File: src/rtl/bullet_pkg.sv
// Shared screen geometry, colour types and helpers for the bullet pool.
package bullet_pkg;

   localparam int SCREEN_W = 640;
   localparam int SCREEN_H = 480;
   localparam int COORD_W  = 10;

   typedef logic [COORD_W-1:0] coord_t;
   typedef logic [11:0]        rgb444_t;

   localparam rgb444_t RGB_BLACK  = 12'h000;
   localparam rgb444_t RGB_BULLET = 12'h00F;

   // 11-bit span test so lo+len never wraps at the screen edge
   function automatic logic in_span(input coord_t v,
                                    input coord_t lo,
                                    input int unsigned len);
      logic [COORD_W:0] v_e;
      logic [COORD_W:0] lo_e;
      logic [COORD_W:0] hi_e;
      v_e  = {1'b0, v};
      lo_e = {1'b0, lo};
      hi_e = lo_e + (COORD_W+1)'(len);
      return (v_e >= lo_e) && (v_e < hi_e);
   endfunction

endpackage

File: src/rtl/bullet_slot.sv
// One bullet slot: position state, per-frame move, clear, spawn and the
// combinational pixel-coverage test for the display path.
module bullet_slot
   import bullet_pkg::*;
#(
   parameter int BW    = 4,
   parameter int BH    = 16,
   parameter int SPEED = 2
) (
   input  logic   clk,
   input  logic   rst,
   input  logic   tick,
   input  logic   spawn,
   input  coord_t spawn_x,
   input  coord_t spawn_y,
   input  logic   hit,
   input  coord_t pix_x,
   input  coord_t pix_y,
   output logic   active,
   output coord_t x,
   output coord_t y,
   output logic   pix_hit
);

   localparam coord_t SPD = coord_t'(SPEED);

   // A spawn only targets a free slot, so it outranks any hit on it.
   always_ff @(posedge clk or posedge rst) begin
      if (rst) begin
         active <= 1'b0;
         x      <= '0;
         y      <= '0;
      end else if (spawn) begin
         active <= 1'b1;
         x      <= spawn_x;
         y      <= spawn_y;
      end else if (hit) begin
         active <= 1'b0;
      end else if (tick && active) begin
         if (y < SPD) begin
            active <= 1'b0;
         end else begin
            y <= y - SPD;
         end
      end
   end

   always_comb begin
      pix_hit = active
              && in_span(pix_x, x, BW)
              && in_span(pix_y, y, BH);
   end

endmodule

File: src/rtl/bullet_pool.sv
// Player bullet pool: slot array, lowest-free spawn selection, frame
// cooldown and the registered pixel enable/colour for the mixer.
module bullet_pool
   import bullet_pkg::*;
#(
   parameter int      NUM_BULLETS = 4,
   parameter int      BW          = 4,
   parameter int      BH          = 16,
   parameter int      SPEED       = 2,
   parameter int      COOLDOWN    = 8,
   parameter int      MUZZLE_DX   = 23,
   parameter rgb444_t COLOR       = RGB_BULLET
) (
   input  logic                        clk,
   input  logic                        rst,
   input  logic                        frame_tick,
   input  logic                        fire,
   input  logic [9:0]                  p_x,
   input  logic [9:0]                  p_y,
   input  logic                        hit_valid,
   input  logic [3:0]                  hit_idx,
   input  logic [9:0]                  pix_x,
   input  logic [9:0]                  pix_y,
   output logic [NUM_BULLETS-1:0]      active,
   output logic [10*NUM_BULLETS-1:0]   b_x,
   output logic [10*NUM_BULLETS-1:0]   b_y,
   output logic                        fire_ack,
   output logic                        bullet_en,
   output logic [11:0]                 bullet_rgb
);

   logic [7:0]             cooldown;
   logic [NUM_BULLETS-1:0] spawn_sel;
   logic [NUM_BULLETS-1:0] slot_hit;
   logic [NUM_BULLETS-1:0] pix_hit;
   logic                   any_free;
   logic                   can_spawn;
   coord_t                 spawn_x;
   coord_t                 spawn_y;

   assign any_free = ~&active;
   assign spawn_x  = p_x + coord_t'(MUZZLE_DX);
   assign spawn_y  = p_y - coord_t'(BH);

   assign can_spawn = frame_tick && fire && (cooldown == 8'd0)
                   && any_free && (p_y >= coord_t'(BH));

   // Lowest-index free slot, from the mask registered before this cycle.
   always_comb begin
      logic found;
      spawn_sel = '0;
      found     = 1'b0;
      for (int i = 0; i < NUM_BULLETS; i++) begin
         if (!active[i] && !found) begin
            spawn_sel[i] = can_spawn;
            found        = 1'b1;
         end
      end
   end

   always_comb begin
      slot_hit = '0;
      for (int i = 0; i < NUM_BULLETS; i++) begin
         slot_hit[i] = hit_valid && (hit_idx == 4'(i));
      end
   end

   for (genvar i = 0; i < NUM_BULLETS; i++) begin : g_slot
      bullet_slot #(
         .BW    (BW),
         .BH    (BH),
         .SPEED (SPEED)
      ) u_slot (
         .clk     (clk),
         .rst     (rst),
         .tick    (frame_tick),
         .spawn   (spawn_sel[i]),
         .spawn_x (spawn_x),
         .spawn_y (spawn_y),
         .hit     (slot_hit[i]),
         .pix_x   (pix_x),
         .pix_y   (pix_y),
         .active  (active[i]),
         .x       (b_x[10*i +: 10]),
         .y       (b_y[10*i +: 10]),
         .pix_hit (pix_hit[i])
      );
   end

   always_ff @(posedge clk or posedge rst) begin
      if (rst) begin
         cooldown <= 8'd0;
         fire_ack <= 1'b0;
      end else begin
         fire_ack <= can_spawn;
         if (can_spawn) begin
            cooldown <= 8'(COOLDOWN);
         end else if (frame_tick && cooldown != 8'd0) begin
            cooldown <= cooldown - 8'd1;
         end
      end
   end

   always_ff @(posedge clk or posedge rst) begin
      if (rst) begin
         bullet_en  <= 1'b0;
         bullet_rgb <= RGB_BLACK;
      end else begin
         bullet_en  <= |pix_hit;
         bullet_rgb <= (|pix_hit) ? COLOR : RGB_BLACK;
      end
   end

endmodule

File: config.mk
export PLATFORM = ihp-sg13g2
export DESIGN_NAME = bullet_pool
export DESIGN_NICKNAME = d
export VERILOG_FILES = /design/src/rtl/bullet_pkg.sv /design/src/rtl/bullet_slot.sv /design/src/rtl/bullet_pool.sv
export SDC_FILE = /design/constraint.sdc
export NUM_CORES = 1
export LEC_CHECK = 0
export ABC_AREA = 1
export BUFFER_PORTS_ARGS = -buffer_cell sg13g2_buf_2
export CELL_PAD_IN_SITES_DETAIL_PLACEMENT = 0
export CELL_PAD_IN_SITES_GLOBAL_PLACEMENT = 1
export CORE_AREA = 18 18 207 172
export CTS_CLUSTER_DIAMETER = 80
export DETAILED_ROUTE_END_ITERATION = 7
export DIE_AREA = 0 0 225 190
export PLACE_DENSITY_LB_ADDON = 0.1
export SLEW_MARGIN = 20
export SYNTH_ARGS = -nofsm -noshare
export SYNTH_HDL_FRONTEND = slang
export SYNTH_SLANG_ARGS = --single-unit
File: constraint.sdc
create_clock -name clk -period 4.5 [get_ports clk]
set_input_delay 1.35 -clock clk [delete_from_list [all_inputs] [get_ports clk]]
set_output_delay 1.35 -clock clk [all_outputs]
set_load 0.01 [all_outputs]
File: ihp-sg13g2_excerpts/config.mk
# From ihp-sg13g2/config.mk (excerpt)
# A value set with ?= is a default, which the design's own settings replace.
export DONT_USE_CELLS += \
sg13g2_lgcp_1 \
sg13g2_sighold \
sg13g2_slgcp_1 \
sg13g2_dfrbp_2
export IO_PLACER_V ?= Metal2
export IO_PLACER_H ?= Metal3
export CORE_MARGIN ?= 17.5
export PLACE_DENSITY ?= 0.65
export MIN_ROUTING_LAYER    ?= Metal2
export MAX_ROUTING_LAYER    ?= Metal5
File: ihp-sg13g2_excerpts/tech.lef
# From ihp-sg13g2/lef/sg13g2_tech.lef (excerpt)
LAYER Metal1
  TYPE ROUTING ;
  DIRECTION HORIZONTAL ;
  PITCH 0.42 ;
  WIDTH 0.16 ;
END Metal1
LAYER Metal2
  TYPE ROUTING ;
  DIRECTION VERTICAL ;
  PITCH 0.48 ;
  WIDTH 0.20 ;
END Metal2
LAYER Metal3
  TYPE ROUTING ;
  DIRECTION HORIZONTAL ;
  PITCH 0.42 ;
  WIDTH 0.20 ;
END Metal3
LAYER Metal4
  TYPE ROUTING ;
  DIRECTION VERTICAL ;
  PITCH 0.48 ;
  WIDTH 0.20 ;
END Metal4
LAYER Metal5
  TYPE ROUTING ;
  DIRECTION HORIZONTAL ;
  PITCH 0.42 ;
  WIDTH 0.20 ;
END Metal5
# From ihp-sg13g2/lef/sg13g2_stdcell.lef (excerpt)
SITE CoreSite
  CLASS CORE ;
  SIZE 0.48 BY 3.78 ;
END CoreSite
File: ihp-sg13g2_excerpts/setRC.tcl
# From ihp-sg13g2/setRC.tcl (excerpt)
# kohm/um and pF/um, for estimates until the routed wires are extracted.
set_layer_rc -layer Metal2 -resistance 2.53519E-03 -capacitance 1.69121E-04
set_layer_rc -layer Metal3 -resistance 1.54329E-03 -capacitance 1.82832E-04
set_layer_rc -layer Metal4 -resistance 6.31424E-04 -capacitance 1.66454E-04
set_layer_rc -layer Metal5 -resistance 6.84051E-04 -capacitance 8.57431E-05
set_wire_rc -signal -resistance 2.07259E-03 -capacitance 1.73072E-04
set_wire_rc -clock -resistance 2.48603E-03 -capacitance 1.44812E-04
File: ihp-sg13g2_excerpts/cells.lib
/* An excerpt, not the whole library; the values are those that the flow read. Cells: for some kinds
   of gate, the type with the most total area after synthesis of run 1. It also covers part of the
   worst setup path after layout of run 1. Some of that path's arcs have their delay table, with
   only the index points near the path's slews and loads. Where several tables fit an arc's edges,
   the slowest sets its delay; tables that set no delay on this path are left out. Further tables
   are examples, with their first few index points only. Everything else is left out. */
/* ihp-sg13g2/lib/sg13g2_stdcell_typ_1p20V_25C.lib */
library (sg13g2_stdcell_typ_1p20V_25C) {
  delay_model : table_lookup;
  capacitive_load_unit (1,pf);
  leakage_power_unit : "1pW";
  time_unit : "1ns";
  voltage_unit : "1V";
  nom_temperature : 25;
  nom_voltage : 1.2;
  operating_conditions (sg13g2_stdcell_typ_1p20V_25C) {
    process : 1;
    temperature : 25;
    voltage : 1.2;
  }
  power_lut_template (POWER_7x7ds1) {
    variable_1 : input_transition_time;
    variable_2 : total_output_net_capacitance;
  }
  lu_table_template (TIMING_DELAY_7x7ds1) {
    variable_1 : input_net_transition;
    variable_2 : total_output_net_capacitance;
  }
  power_lut_template (passive_POWER_7x1ds1) {
    variable_1 : input_transition_time;
  }
  cell (sg13g2_buf_1) {
    area : 7.2576;
    pin (X) {
      direction : "output";
      function : "A";
      timing () {
        related_pin : "A";
        timing_sense : positive_unate;
        timing_type : combinational;
        cell_rise (TIMING_DELAY_7x7ds1) {
          index_1 ("0.0186, 0.0966, 0.174, 0.3294, 0.6408");
          index_2 ("0.001, 0.0234, 0.039, 0.0648");
          values ( \
            "0.0497009, 0.115315, 0.158891, 0.230819", \
            "0.0829743, 0.149228, 0.192875, 0.26469", \
            "0.103788, 0.170779, 0.214343, 0.286279", \
            "0.132908, 0.202704, 0.246186, 0.317797", \
            "0.172056, 0.249008, 0.292117, 0.363637" \
          );
        }
      }
    }
    pin (A) {
      direction : "input";
      capacitance : 0.00226339;
    }
  }
  cell (sg13g2_dfrbpq_1) {
    area : 48.9888;
    cell_leakage_power : 510.516;
    pin (Q) {
      direction : "output";
      function : "IQ";
    }
    pin (CLK) {
      direction : "input";
      capacitance : 0.00276968;
      internal_power () {
        rise_power (passive_POWER_7x1ds1) {
          index_1 ("0.0186, 0.0966");
          values ( \
            "0.0110468, 0.0106605" \
          );
        }
      }
    }
    pin (D) {
      direction : "input";
      capacitance : 0.00141962;
    }
    pin (RESET_B) {
      direction : "input";
      capacitance : 0.00508666;
    }
    ff (IQ,IQN) {
      clear : "RESET_B'";
      clocked_on : "CLK";
      next_state : "D";
    }
  }
  cell (sg13g2_inv_1) {
    area : 5.4432;
    pin (Y) {
      direction : "output";
      function : "!(A)";
      timing () {
        related_pin : "A";
        timing_sense : negative_unate;
        timing_type : combinational;
        cell_rise (TIMING_DELAY_7x7ds1) {
          index_1 ("0.0186, 0.0966");
          index_2 ("0.001, 0.0234");
          values ( \
            "0.0205647, 0.0848969", \
            "0.0398334, 0.127379" \
          );
        }
      }
    }
    pin (A) {
      direction : "input";
      capacitance : 0.00286745;
    }
  }
  cell (sg13g2_nand2_1) {
    area : 7.2576;
    cell_leakage_power : 81.2456;
    pin (Y) {
      direction : "output";
      function : "!(A*B)";
      timing () {
        related_pin : "A";
        timing_sense : negative_unate;
        timing_type : combinational;
        cell_fall (TIMING_DELAY_7x7ds1) {
          index_1 ("0.0966, 0.174");
          index_2 ("0.001, 0.0234");
          values ( \
            "0.0529312, 0.165599", \
            "0.0657727, 0.201198" \
          );
        }
      }
      internal_power () {
        related_pin : "B";
        rise_power (POWER_7x7ds1) {
          index_1 ("0.0186, 0.0966, 0.174");
          index_2 ("0.001, 0.0234, 0.039");
          values ( \
            "0.00191815, 0.00206323, 0.00203896", \
            "0.00176814, 0.00192937, 0.00193448", \
            "0.00188254, 0.00186873, 0.00190522" \
          );
        }
      }
    }
    pin (A) {
      direction : "input";
      capacitance : 0.00288593;
    }
    pin (B) {
      direction : "input";
      capacitance : 0.00297812;
    }
  }
  cell (sg13g2_nor2_1) {
    area : 7.2576;
    cell_leakage_power : 82.9235;
    pin (Y) {
      direction : "output";
      function : "!(A+B)";
    }
    pin (A) {
      direction : "input";
      capacitance : 0.00304068;
    }
    pin (B) {
      direction : "input";
      capacitance : 0.00291906;
    }
  }
  cell (sg13g2_nor2_2) {
    area : 10.8864;
    pin (Y) {
      direction : "output";
      function : "!(A+B)";
      timing () {
        related_pin : "A";
        timing_sense : negative_unate;
        timing_type : combinational;
        cell_rise (TIMING_DELAY_7x7ds1) {
          index_1 ("0.0186, 0.0966, 0.174");
          index_2 ("0.0648, 0.108");
          values ( \
            "0.226241, 0.351065", \
            "0.258155, 0.383367", \
            "0.286174, 0.411712" \
          );
        }
      }
    }
    pin (A) {
      direction : "input";
      capacitance : 0.00580332;
    }
    pin (B) {
      direction : "input";
      capacitance : 0.00560432;
    }
  }
  cell (sg13g2_o21ai_1) {
    area : 9.072;
    cell_leakage_power : 126.64;
    pin (Y) {
      direction : "output";
      function : "!((A1+A2)*B1)";
      timing () {
        related_pin : "B1";
        timing_sense : negative_unate;
        timing_type : combinational;
        when : "(!A1 * A2)";
        cell_rise (TIMING_DELAY_7x7ds1) {
          index_1 ("0.0186, 0.0966, 0.174");
          index_2 ("0.001, 0.0234");
          values ( \
            "0.0262113, 0.103863", \
            "0.049992, 0.147256", \
            "0.0625123, 0.18345" \
          );
        }
      }
    }
    pin (A1) {
      direction : "input";
      capacitance : 0.00337155;
    }
    pin (A2) {
      direction : "input";
      capacitance : 0.0033406;
    }
    pin (B1) {
      direction : "input";
      capacitance : 0.00320963;
    }
  }
}
# Cells and area after synthesis of run 1, for the excerpt's cell types
# synth_cells_by_type
cell_type	n	area_um2
dfrbpq_1	94	4604.9
nand2_1	275	1995.8
nor2_1	117	849.1
o21ai_1	92	834.6
inv_1	134	729.4
buf_1	39	283.0
nor2_2	12	130.6
other types (22)	336	3771.1
all cells	1099	13198.7

# Slew, load and delay along the final worst setup path of run 1
# Loads are pin plus wire capacitance. Wire resistance can move a delay away from a plain table lookup.
# layout_path_start
path_type	input to register
input_arrival_ns	1.3500
# layout_arcs
cell_type	arc	edge_in_out	input_wire_delay_ns	input_transition_ns	fanout	output_load_pF	arc_delay_ns	t_out_ns
buf_2	A to X	rise to rise	0.0001	0.0002	3	0.0242	0.0822	1.4324
nor2_1	B to Y	rise to fall	0.0007	0.0582	2	0.0123	0.0652	1.4983
nand2b_1	B to Y	fall to rise	0.0002	0.0513	2	0.0106	0.0677	1.5661
nor2_1	B to Y	rise to fall	0.0001	0.0602	2	0.0188	0.0847	1.6509
inv_1	A to Y	fall to rise	0.0004	0.0722	1	0.0040	0.0445	1.6957
nor2_1	B to Y	rise to fall	0.0000	0.0342	2	0.0102	0.0496	1.7454
nand2b_1	B to Y	fall to rise	0.0001	0.0435	1	0.0033	0.0418	1.7872
nand3_1	A to Y	rise to fall	0.0000	0.0325	2	0.0103	0.1061	1.8933
nor2_2	A to Y	fall to rise	0.0001	0.1068	8	0.0676	0.2695	2.1629
inv_8	A to Y	rise to fall	0.0008	0.2892	6	0.0362	0.0728	2.2365
nor3_2	C to Y	fall to rise	0.0005	0.0553	8	0.0860	0.4388	2.6758
buf_1	A to X	rise to rise	0.0014	0.5542	4	0.0160	0.2114	2.8886
buf_1	A to X	rise to rise	0.0001	0.0830	7	0.0297	0.1608	3.0494
nand2_1	A to Y	rise to fall	0.0004	0.1271	1	0.0036	0.0724	3.1222
o21ai_1	B1 to Y	fall to rise	0.0000	0.0514	1	0.0027	0.0428	3.1650
# layout_path_end
arrival_time_ns	3.1651
required_time_ns	4.6726
slack_ns	1.5076

==> flow_metrics.tcl, run 1 <==
set metrics [dict create \
    hp-start "cooldown[7]" \
    synth.most_common_cell "nand2_1" \
    yosysTopAreaCellShare 0.3489 \
    r2r_cells 15 \
    rsz0062_at_grt "false" \
    fanout_violations 1 \
    die_area_um2 42750 \
    taps 0 \
    tritoncts "done" \
    p_switching_w 0.001111 \
    die_y_um 190 \
    start_util 0.4628 \
    drc 0 \
    cap_violations 0 \
    intPower_w 0.002411 \
    ys_ff_latch 94 \
    cp-start-kind "input pin" \
    postRouteAntennaNets 0 \
    ys_top_cells_by_area "dfrbpq_1 (35%), nand2_1 (15%), nor2_1 (6.4%)" \
    post-cts-setup-buffer-count 0 \
    gp_congestion 0.5362 \
    r2r-end "g_slot[1].u_slot.x[2]" \
    switching_share 0.3154 \
    path_class "in -> reg" \
    yosysUniqueCellTypes 29 \
    power.density_nw_per_um2 236.4 \
    dr.pass1.iters 4 \
    worst-slew-pin-transition_ps 554.2 \
    synth_seq_area_share 0.3489 \
    avgSynthCellArea_um2 12.01 \
    clock-sinks 94 \
    ys.flop_type "dfrbpq_1" \
    grt_pass1_wl_mm 50.96 \
    drtIter0Drc 357 \
    placementRows 40 \
    failed_checks "fanout limit" \
    io_pins 147 \
    p_clk_frac 0.227 \
    finalPower_w 0.003523 \
    clock.fmax_ghz 0.3342 \
    yosysWarnings 1 \
    core_um2 28520 \
    via_per_inst 5.873 \
    vias 7306 \
    crit_path_end_kind "register" \
    crit_arrival_ps 3170 \
    hold_violations 0 \
    synth_area_um2 13200 \
    whs_endpoint "cooldown[7]" \
    setup_viol 0 \
    min_delay_path_depth 2 \
    grt_pass1_vias 7707 \
    reg2reg_slack_ps 2430 \
    overflow 0 \
    grt_max_degree 17 \
    clockBufferDepth 2 \
    io_buffers 138 \
    drive_above_1_share 0.1592 \
    min_path_type "reg -> reg" \
    clkLatencyLatePin_ps 310 \
    worst_clock_skew_ps 14.19 \
    seqCellArea_um2 4605 \
    power_frac_seq 0.462 \
    final_nets 1293 \
    maxSlewViolCount 0 \
    required_ps 4670 \
    dp_hpwl_mm 27.28 \
    synth_top_area_cell "dfrbpq_1" \
    cts_root_buf "buf_8" \
    path_max_fanout 8 \
    ir_drop_v 0.005702 \
    h-tree-depth 4 \
    routed_wl_mm 33.07 \
    yosys-top-cells-count "nand2_1 (275), inv_1 (134), nor2_1 (117)" \
    run_status "finished with violations" \
    grt_util_all_layers 0.1033 \
    wl_per_cell_um 26.58 \
    period_minus_slack_ps 2992 \
    grt_antenna_before_repair 0 \
    relSlewSlack 0.7790 \
    holdBufCountCts 0 \
    fin_tns_setup_ps 0 \
    comb_power_share 0.311 \
    postSynthCellCount 1099 \
    fill_cells 1767 \
    antenna_cells 0 \
    leakagePower_nw 908.7 \
    syn2layout_area_growth_pct 12.89 \
    die_w_um 225 \
    clk_pin_slew_ps 30 \
    min_period_over_period 0.6650 \
    multi_input_area_um2 7067 \
    cts-buffers-inserted 17 \
    r2r_start "cooldown[0]" \
    cts_resized 0 \
]
[routing by layer]
metal / track usage / vias up / routed length, um
Metal5: 0 / - / 39
Metal2: 0.2205 / 3351 / 15350
Metal3: 0.1942 / 76 / 17350
Metal1: - / 3876 / -
Metal4: 0.0002072 / 3 / 329
[placed cells by master (no fill, tap or decap)]
master / n
nand2_1: 275
buf_2: 138
inv_1: 136
nor2_1: 117
dfrbpq_1: 94
o21ai_1: 92
a22oi_1: 76
a21oi_1: 64
xnor2_1: 45
buf_1: 43
nand3_1: 33
nand2b_1: 20
nor3_1: 18
buf_16: 16
nor2_2: 12
nor2b_1: 9
nor3_2: 8
nand2_2: 8
xor2_1: 8
tielo: 8
inv_2: 7
nand2b_2: 3
inv_4: 3
nand4_1: 3
inv_8: 2
and2_1: 2
a221oi_1: 2
and3_1: 1
buf_8: 1
[worst max-delay path by stage]
| stage | from | endpoint | depth (start not counted) |
|---|---|---|---|
| floorplan | rst | bullet_rgb[2] | 1 |
| CTS | p_y[4] | g_slot[1].u_slot.x[3] | 15 |
| global placement | p_y[4] | g_slot[1].u_slot.x[3] | 15 |
| finish | p_y[4] | g_slot[1].u_slot.x[2] | 15 |
| global route | p_y[4] | g_slot[1].u_slot.x[3] | 15 |
| detailed placement | p_y[4] | g_slot[1].u_slot.x[3] | 15 |
[metrics by stage]
| stage | instances | util | area, um^2 | hold WS, ps | setup slack (ps) |
|---|---|---|---|---|---|
| 3_3_place_gp | 1225 | 0.4959 | 14140 | 272.6 | 1281 |
| 5_1_grt | 1244 | 0.5225 | 14900 | 300.9 | 1341 |
| 4_1_cts | 1244 | 0.5225 | 14900 | 284.0 | 1555 |
| 6_report | 1244 | 0.5225 | 14900 | 286.3 | 1508 |
| 3_5_place_dp | 1225 | 0.4959 | 14140 | 275.2 | 1236 |
| 2_1_floorplan | 1106 | - | 13250 | 261.1 | 1321 |
[worst max-delay path, cell delays in order]
cell	delay, ps
buf_2	80
nor2_1	70
nand2b_1	70
nor2_1	80
inv_1	40
nor2_1	50
nand2b_1	40
nand3_1	110
nor2_2	270
inv_8	70
nor3_2	440
buf_1	210
buf_1	160
nand2_1	70
o21ai_1	40
[power by group through the flow]
stage,clock (W),combinational [W],sequential [W]
floorplan,0,0.000764,0.00159
CTS,0.000811,0.00110,0.00163
finish,0.000800,0.00110,0.00163
global placement,0,0.00108,0.00163
global route,0.000840,0.00124,0.00166
detailed placement,0,0.00109,0.00164
[logic make-up (layout without fill, tap and decap cells)]
family,count (synthesis),in the layout,synth area share
other,1,8,0.0005499
AO/OA/AOI/OAI,234,234,0.1719
flip-flops,94,94,0.3489
AND/OR/NAND/NOR,509,509,0.3050
XOR/XNOR,53,53,0.05829
buffers and inverters,208,346,0.1153
[cell type report]
cell class | instances | share of cell area
clock buffer | 17 | 0.05028
clock inverter | 2 | 0.0007305
inverter | 146 | 0.05698
multi-input combinational | 796 | 0.4742
sequential | 94 | 0.3090
tie | 8 | 0.003896
timing repair buffer | 181 | 0.1049
[sequential cells by signal, indices dropped and copies added (netlist names)]
register,flops
g_slot.u_slot.x,40
g_slot.u_slot.active,4
fire_ack,1
cooldown,8
bullet_rgb,1
g_slot.u_slot.y,40
(Power assumes the default switching activity.)
==> run 2, diff against run 1 <==
--- a/config.mk
+++ b/config.mk
@@ -9,10 +9,10 @@
 export BUFFER_PORTS_ARGS = -buffer_cell sg13g2_buf_2
 export CELL_PAD_IN_SITES_DETAIL_PLACEMENT = 0
 export CELL_PAD_IN_SITES_GLOBAL_PLACEMENT = 1
-export CORE_AREA = 18 18 207 172
+export CORE_AREA = 18 18 215 179
 export CTS_CLUSTER_DIAMETER = 80
 export DETAILED_ROUTE_END_ITERATION = 7
-export DIE_AREA = 0 0 225 190
+export DIE_AREA = 0 0 233 197
 export PLACE_DENSITY_LB_ADDON = 0.1
 export SLEW_MARGIN = 20
 export SYNTH_ARGS = -nofsm -noshare
==> constraint.sdc (replaced) <==
create_clock -name clk -period 2.8 [get_ports clk]
set_input_delay 0.84 -clock clk [delete_from_list [all_inputs] [get_ports clk]]
set_output_delay 0.84 -clock clk [all_outputs]
set_load 0.01 [all_outputs]
==> run 2 against run 1 <==
The run still ends with fanout limit unresolved. Flip-flop and latch count stayed put. Final cell count is 0.40% higher. Core utilization is 4.2 points lower. Global-route usage is 0.54 points lower.
==> flow_metrics.tcl, run 2 (synthesis gave the netlist of run 1 again) <==
set metrics [dict create \
    run_status "finished with violations" \
    failed_checks "fanout limit" \
    gp_congestion 0.5421 \
    intPower_w 0.003876 \
    wl_per_cell_um 27.13 \
    power.density_nw_per_um2 378.7 \
    placed_area_um2 14220 \
    io_pins 147 \
    p_switching_w 0.001796 \
    routed_wl_mm 33.88 \
    p_clk_frac 0.226 \
    cts_root_buf "buf_8" \
    switching_share 0.3166 \
    path_class "in -> reg" \
    postRouteAntennaNets 0 \
    drive_above_1_share 0.1649 \
    path_max_fanout 8 \
    die_area_um2 45900 \
    core_um2 31170 \
    fanout_violations 1 \
    fin_tns_setup_ps 0 \
    required_ps 2980 \
    clk_pin_slew_ps 30 \
    final_nets 1298 \
    worst_clock_skew_ps 6.404 \
    post-cts-setup-buffer-count 0 \
    drc 0 \
    final_cell_mix "nand2_1 (275), buf_2 (143), inv_1 (136)" \
    clockBufferDepth 2 \
    dr.pass1.iters 4 \
    ir_drop_v 0.007206 \
    grt_antenna_before_repair 0 \
    tritoncts "done" \
    cts-buffers-inserted 17 \
    h-tree-depth 4 \
    grt_util_all_layers 0.09783 \
    clkLatencyLatePin_ps 310 \
    fill_cells 2007 \
    worst-slew-pin-transition_ps 526.3 \
    antenna_cells 0 \
    crit_path_end_kind "register" \
    relSlewSlack 0.7901 \
    maxSlewViolCount 0 \
    clock.fmax_ghz 0.4430 \
    power_frac_seq 0.462 \
    final_core_util 0.4806 \
    worst-path-buf-inv 5 \
    grt_pass1_wl_mm 51.24 \
    comb_power_share 0.312 \
    holdBufCountCts 0 \
    path_delay_family "simple AND/OR/NAND/NOR gates" \
    vias 7365 \
    taps 0 \
    min_path_type "reg -> reg" \
    cts_resized 0 \
    largestRegisters "g_slot.u_slot.x: 40 flops, g_slot.u_slot.y: 40 flops, cooldown: 8 flops" \
    hold_violations 0 \
    finalInstanceArea_um2 14980 \
    cp-start-kind "input pin" \
    setup_viol 0 \
    max_stage_delay_ps 300 \
    min_period_over_period 0.8063 \
    path_cells "buf_2 > nor2_1 > nand2b_1 > nor2_1 > inv_1 > nor2_1 > nand2b_1 > nand3_1 > nor2_2 > inv_8 > nor3_2 > buf_2 > buf_4 > nand2_1 > o21ai_1" \
    die_y_um 197 \
    die_w_um 233 \
    leakagePower_nw 1067 \
    io_buffers 138 \
    start_util 0.4236 \
    critPathMostFrequentCell "nor2_1" \
    syn2layout_area_growth_pct 13.47 \
    cp_slowest_cell "nor3_2" \
    final_common_cell "nand2_1" \
    rsz0062_at_grt "false" \
    clock-sinks 94 \
    overflow 0 \
    grt_pass1_vias 7782 \
    dp_hpwl_mm 28.24 \
    period_minus_slack_ps 2258 \
    drtIter0Drc 321 \
    grt_max_degree 17 \
    cap_violations 0 \
    via_per_inst 5.897 \
    placementRows 42 \
    crit_arrival_ps 2440 \
]
[run 2: changes by cell type in the layout (fill, tap and decap cells not counted), sizes merged]
cell / before / now
buf: 198 / 203
[run 2: metal layers]
| metal | track usage | vias up | routed length (um) |
|---|---|---|---|
| Metal5 | 0 | - | 0 |
| Metal4 | 0 | 0 | 693 |
| Metal3 | 0.1896 | 90 | 17960 |
| Metal2 | 0.2018 | 3389 | 15230 |
| Metal1 | - | 3886 | - |
[run 2: path summary, 6_finish.rpt]
path,start,to,slack (ps),cells after the start
max,p_y[5],g_slot[1].u_slot.x[5],540,15
min,cooldown[7],cooldown[7],280,2
max reg2reg,cooldown[0],g_slot[1].u_slot.x[5],950,15
min reg2reg,cooldown[7],cooldown[7],280,2
max in group asynchronous,rst,cooldown[6],1380,4
min in group asynchronous,rst,g_slot[0].u_slot.x[9],870,2
[run 2: cell type report]
| type | count | area, um^2 | area share |
|---|---|---|---|
| flip-flops and latches | 94 | 4605 | 0.3074 |
| clock buffers | 17 | 749.3 | 0.05002 |
| inverters | 146 | 849.1 | 0.05669 |
| multi-input cells | 796 | 7067 | 0.4718 |
| clock inverters | 2 | 10.89 | 0.0007267 |
| tie cells | 8 | 58.06 | 0.003876 |
| repair buffers | 186 | 1640 | 0.1095 |
[run 2: power groups by stage]
stage                     sequential (W)  clock (W)  combinational, W
after global routing             0.00267    0.00135           0.00199
after global placement           0.00264          0           0.00176
after CTS                        0.00262    0.00130           0.00178
after floorplan                  0.00256          0           0.00123
final                            0.00262    0.00128           0.00177
after detailed placement         0.00263          0           0.00177
[run 2: worst reg2reg max path: stages, from the launching register on]
cell and delay (ps):
dfrbpq_1 210, nor2_2 80, nand2b_2 50, inv_2 40
nand2b_2 50, nor2_2 70, nand2b_2 60, nor2_2 70
nand2_2 60, nor2_2 220, inv_8 70, nor3_2 300
buf_2 210, buf_4 130, nand2_1 50, o21ai_1 40
[run 2: through the flow]
stage,power [W],setup slack [ps],hold slack [ps],cells
after floorplan,0.003785,130.6,261.1,1106
after global placement,0.004394,261.4,270.6,1230
after detailed placement,0.004403,195.6,275.0,1230
after CTS,0.005695,513.0,283.7,1249
after global routing,0.006002,332.4,306.8,1249
final,0.005673,542.4,284.3,1249
==> run 3, diff against run 2 <==
--- a/config.mk
+++ b/config.mk
@@ -5,14 +5,14 @@
 export SDC_FILE = /design/constraint.sdc
 export NUM_CORES = 1
 export LEC_CHECK = 0
-export ABC_AREA = 1
+export ABC_AREA = 0
 export BUFFER_PORTS_ARGS = -buffer_cell sg13g2_buf_2
 export CELL_PAD_IN_SITES_DETAIL_PLACEMENT = 0
 export CELL_PAD_IN_SITES_GLOBAL_PLACEMENT = 1
-export CORE_AREA = 18 18 215 179
+export CORE_AREA = 18 18 221 184
 export CTS_CLUSTER_DIAMETER = 80
 export DETAILED_ROUTE_END_ITERATION = 7
-export DIE_AREA = 0 0 233 197
+export DIE_AREA = 0 0 239 202
 export PLACE_DENSITY_LB_ADDON = 0.1
 export SLEW_MARGIN = 20
 export SYNTH_ARGS = -nofsm -noshare
==> constraint.sdc (replaced) <==
create_clock -name clk -period 2.25 [get_ports clk]
set_input_delay 0.675 -clock clk [delete_from_list [all_inputs] [get_ports clk]]
set_output_delay 0.675 -clock clk [all_outputs]
set_load 0.01 [all_outputs]
==> run 3 against run 2 <==
The run still ends with fanout limit unresolved. Critical path depth shrank 3. Clock skew grew 4.4 ps. Synthesized area grew 8.3%. Critical endpoint is now bullet_rgb[2]. Combinational power shrank 33%. Global-route usage grew 0.76 points. Clock power grew 26%. Via count grew 15%. Count of clock-buffer cells in the layout is the same. Register-to-register slack lost 520 ps.
==> flow_metrics.tcl, run 3 <==
set metrics [dict create \
    cts-buffers-inserted 17 \
    fanout_violations 1 \
    place_ws_ps -46.39 \
    wl_per_cell_um 29.55 \
    startpoint "pix_x[0]" \
    cap_violations 0 \
    post-cts-setup-buffer-count 0 \
    yosys-top-cells-count "o21ai_1 (180), nand2_1 (134), dfrbpq_1 (94)" \
    relSlewSlack 0.8398 \
    syn2layout_area_growth_pct 14.47 \
    synth.most_common_cell "o21ai_1" \
    drive_above_1_share 0.1382 \
    ys_top_cells_by_area "dfrbpq_1 (32%), o21ai_1 (11%), nand2_1 (6.8%)" \
    clkLatencyLatePin_ps 300 \
    drtIter0Drc 478 \
    holdBufCountCts 0 \
    grt_util_metal4 0 \
    worst-slew-pin-transition_ps 401.6 \
    postSynthCellCount 1155 \
    holdWs_ps 282.6 \
    r2r_start "g_slot[0].u_slot.x[2]" \
    grt_max_degree 17 \
    postRouteAntennaNets 0 \
    required_ps 2430 \
    ir_drop_v 0.006014 \
    reg2reg_slack_ps 430 \
    path_cells "buf_2 > nor2b_1 > o21ai_1 > a21oi_1 > o21ai_1 > a221oi_1 > a21oi_1 > o21ai_1 > a221oi_1 > buf_2 > nand4_1 > nand4_1" \
    place_inst 1312 \
    final_common_cell "o21ai_1" \
    final_nets 1380 \
    core_um2 32920 \
    critPathMostFrequentCell "o21ai_1" \
    power.density_nw_per_um2 338.9 \
    power_frac_seq 0.496 \
    grt_pass1_vias 8335 \
    gp_congestion 0.5400 \
    worst_clock_skew_ps 10.78 \
    dr.pass1.iters 4 \
    grt_util_all_layers 0.1054 \
    period_minus_slack_ps 2039 \
    die_area_um2 48280 \
    h-tree-depth 4 \
    io_pins 147 \
    fill_cells 2068 \
    drc 0 \
    grt_pass1_wl_mm 58.90 \
    hold_violations 0 \
    placementRows 43 \
    synth_top_area_cell "dfrbpq_1" \
    crit_arrival_ps 2220 \
    cts_root_buf "buf_8" \
    min_path_type "reg -> reg" \
    run_status "finished with violations" \
    p_clk_frac 0.290 \
    ys.flop_type "dfrbpq_1" \
    overflow 0 \
    gr-usage-metal2 0.2231 \
    failed_checks "fanout limit" \
    path_max_fanout 4 \
    placed_area_um2 15600 \
    die_y_um 202 \
    p_switching_w 0.001445 \
    io_buffers 138 \
    synth_area_um2 14300 \
    cp-start-kind "input pin" \
    r2r-end "bullet_rgb[2]" \
    start_util 0.4342 \
    multi_input_area_um2 8290 \
    cts_resized 0 \
    grt_antenna_before_repair 0 \
    finalInstanceArea_um2 16360 \
    intPower_w 0.004100 \
    antenna_cells 0 \
    switching_share 0.2605 \
    synth_seq_area_share 0.3221 \
    crit_path_end_kind "register" \
    taps 0 \
    vias 8433 \
    yosysTopAreaCellShare 0.3221 \
    via_per_inst 6.336 \
    max_stage_delay_ps 220 \
    clockBufferDepth 2 \
    clock-sinks 94 \
    seqCellArea_um2 4605 \
    path_class "in -> reg" \
    routed_wl_mm 39.33 \
    fin_cells 1331 \
    grt.busiest_layer "Metal2" \
    maxSlewViolCount 0 \
    cp_slowest_cell "a221oi_1" \
    grt_use_metal3 0.1999 \
    final_cell_mix "o21ai_1 (180), buf_2 (149), nand2_1 (134)" \
    die_w_um 239 \
    rsz0062_at_grt "false" \
    setup_ws_ps 210.6 \
    ys_ff_latch 94 \
    clock.fmax_ghz 0.4903 \
    dp_hpwl_mm 32.59 \
    clk_pin_slew_ps 30 \
    cp-endpoint "bullet_rgb[2]" \
    tritoncts "done" \
    r2r_cells 10 \
    min_period_over_period 0.9064 \
    comb_power_share 0.214 \
    avgSynthCellArea_um2 12.38 \
    fin_tns_setup_ps 0 \
    setup_viol 0 \
    leakagePower_nw 1097 \
    largestRegisters "g_slot.u_slot.x: 40 flops, g_slot.u_slot.y: 40 flops, cooldown: 8 flops" \
    yosysUniqueCellTypes 36 \
    yosysWarnings 1 \
]
## run 3: changes by cell type in the layout (fill, tap and decap cells not counted), moves of 28 or more
cell	change
nand2_1	-141
inv_1	-69
o21ai_1	+88
buf_1	+74
nor2b_1	+28
a22oi_1	-44
## run 3: kinds of logic after synthesis
logic type / Yosys count / synth area share
buf+inv: 185 / 0.09748
mux: 5 / 0.006347
compound gates: 346 / 0.2387
other cells: 1 / 0.0005077
simple gates: 483 / 0.2932
xor+xnor: 41 / 0.04163
flops: 94 / 0.3221
## run 3: how the worst min path moves through the flow
stage / depth (start not counted) / start / slack, ps / end
after global routing: 2 / cooldown[3] / 300 / cooldown[3]
after CTS: 2 / cooldown[7] / 290 / cooldown[7]
after detailed placement: 2 / cooldown[7] / 280 / cooldown[7]
final: 2 / cooldown[7] / 280 / cooldown[7]
after floorplan: 2 / cooldown[7] / 260 / cooldown[7]
after global placement: 2 / cooldown[7] / 280 / cooldown[7]
## run 3: layout make-up
| class | instances | share of cell area |
|---|---|---|
| multi-input cells | 875 | 0.5066 |
| flip-flops and latches | 94 | 0.2814 |
| repair buffers | 268 | 0.1393 |
| clock buffers | 17 | 0.04579 |
| inverters | 67 | 0.02273 |
| tie cells | 8 | 0.003548 |
| clock inverters | 2 | 0.0006653 |
## run 3: critical path, delay by kind of cell
family | cells | cell delay, ps
AO/OA/AOI/OAI | 7 | 1060
buffers and inverters | 2 | 220
AND/OR/NAND/NOR | 3 | 270
## run 3: routing by layer
metal | part of all wire | wire [um]
Metal2 | 0.45 | 17860
Metal4 | 0.020 | 784
Metal3 | 0.53 | 20660
Metal5 | 0.00056 | 22
## run 3: power groups by stage
| stage | sequential [W] | clock [W] | combinational [W] |
|---|---|---|---|
| global route | 0.00278 | 0.00169 | 0.00131 |
| finish | 0.00275 | 0.00161 | 0.00119 |
| floorplan | 0.00270 | 0 | 0.000839 |
| global placement | 0.00277 | 0 | 0.00117 |
| detailed placement | 0.00277 | 0 | 0.00118 |
| CTS | 0.00275 | 0.00162 | 0.00118 |
## run 3: stage by stage
stage | util | power (W)
floorplan | - | 0.003534
CTS | 0.4970 | 0.005554
detailed placement | 0.4739 | 0.003945
finish | 0.4970 | 0.005546
global route | 0.4970 | 0.005778
global placement | 0.4739 | 0.003945
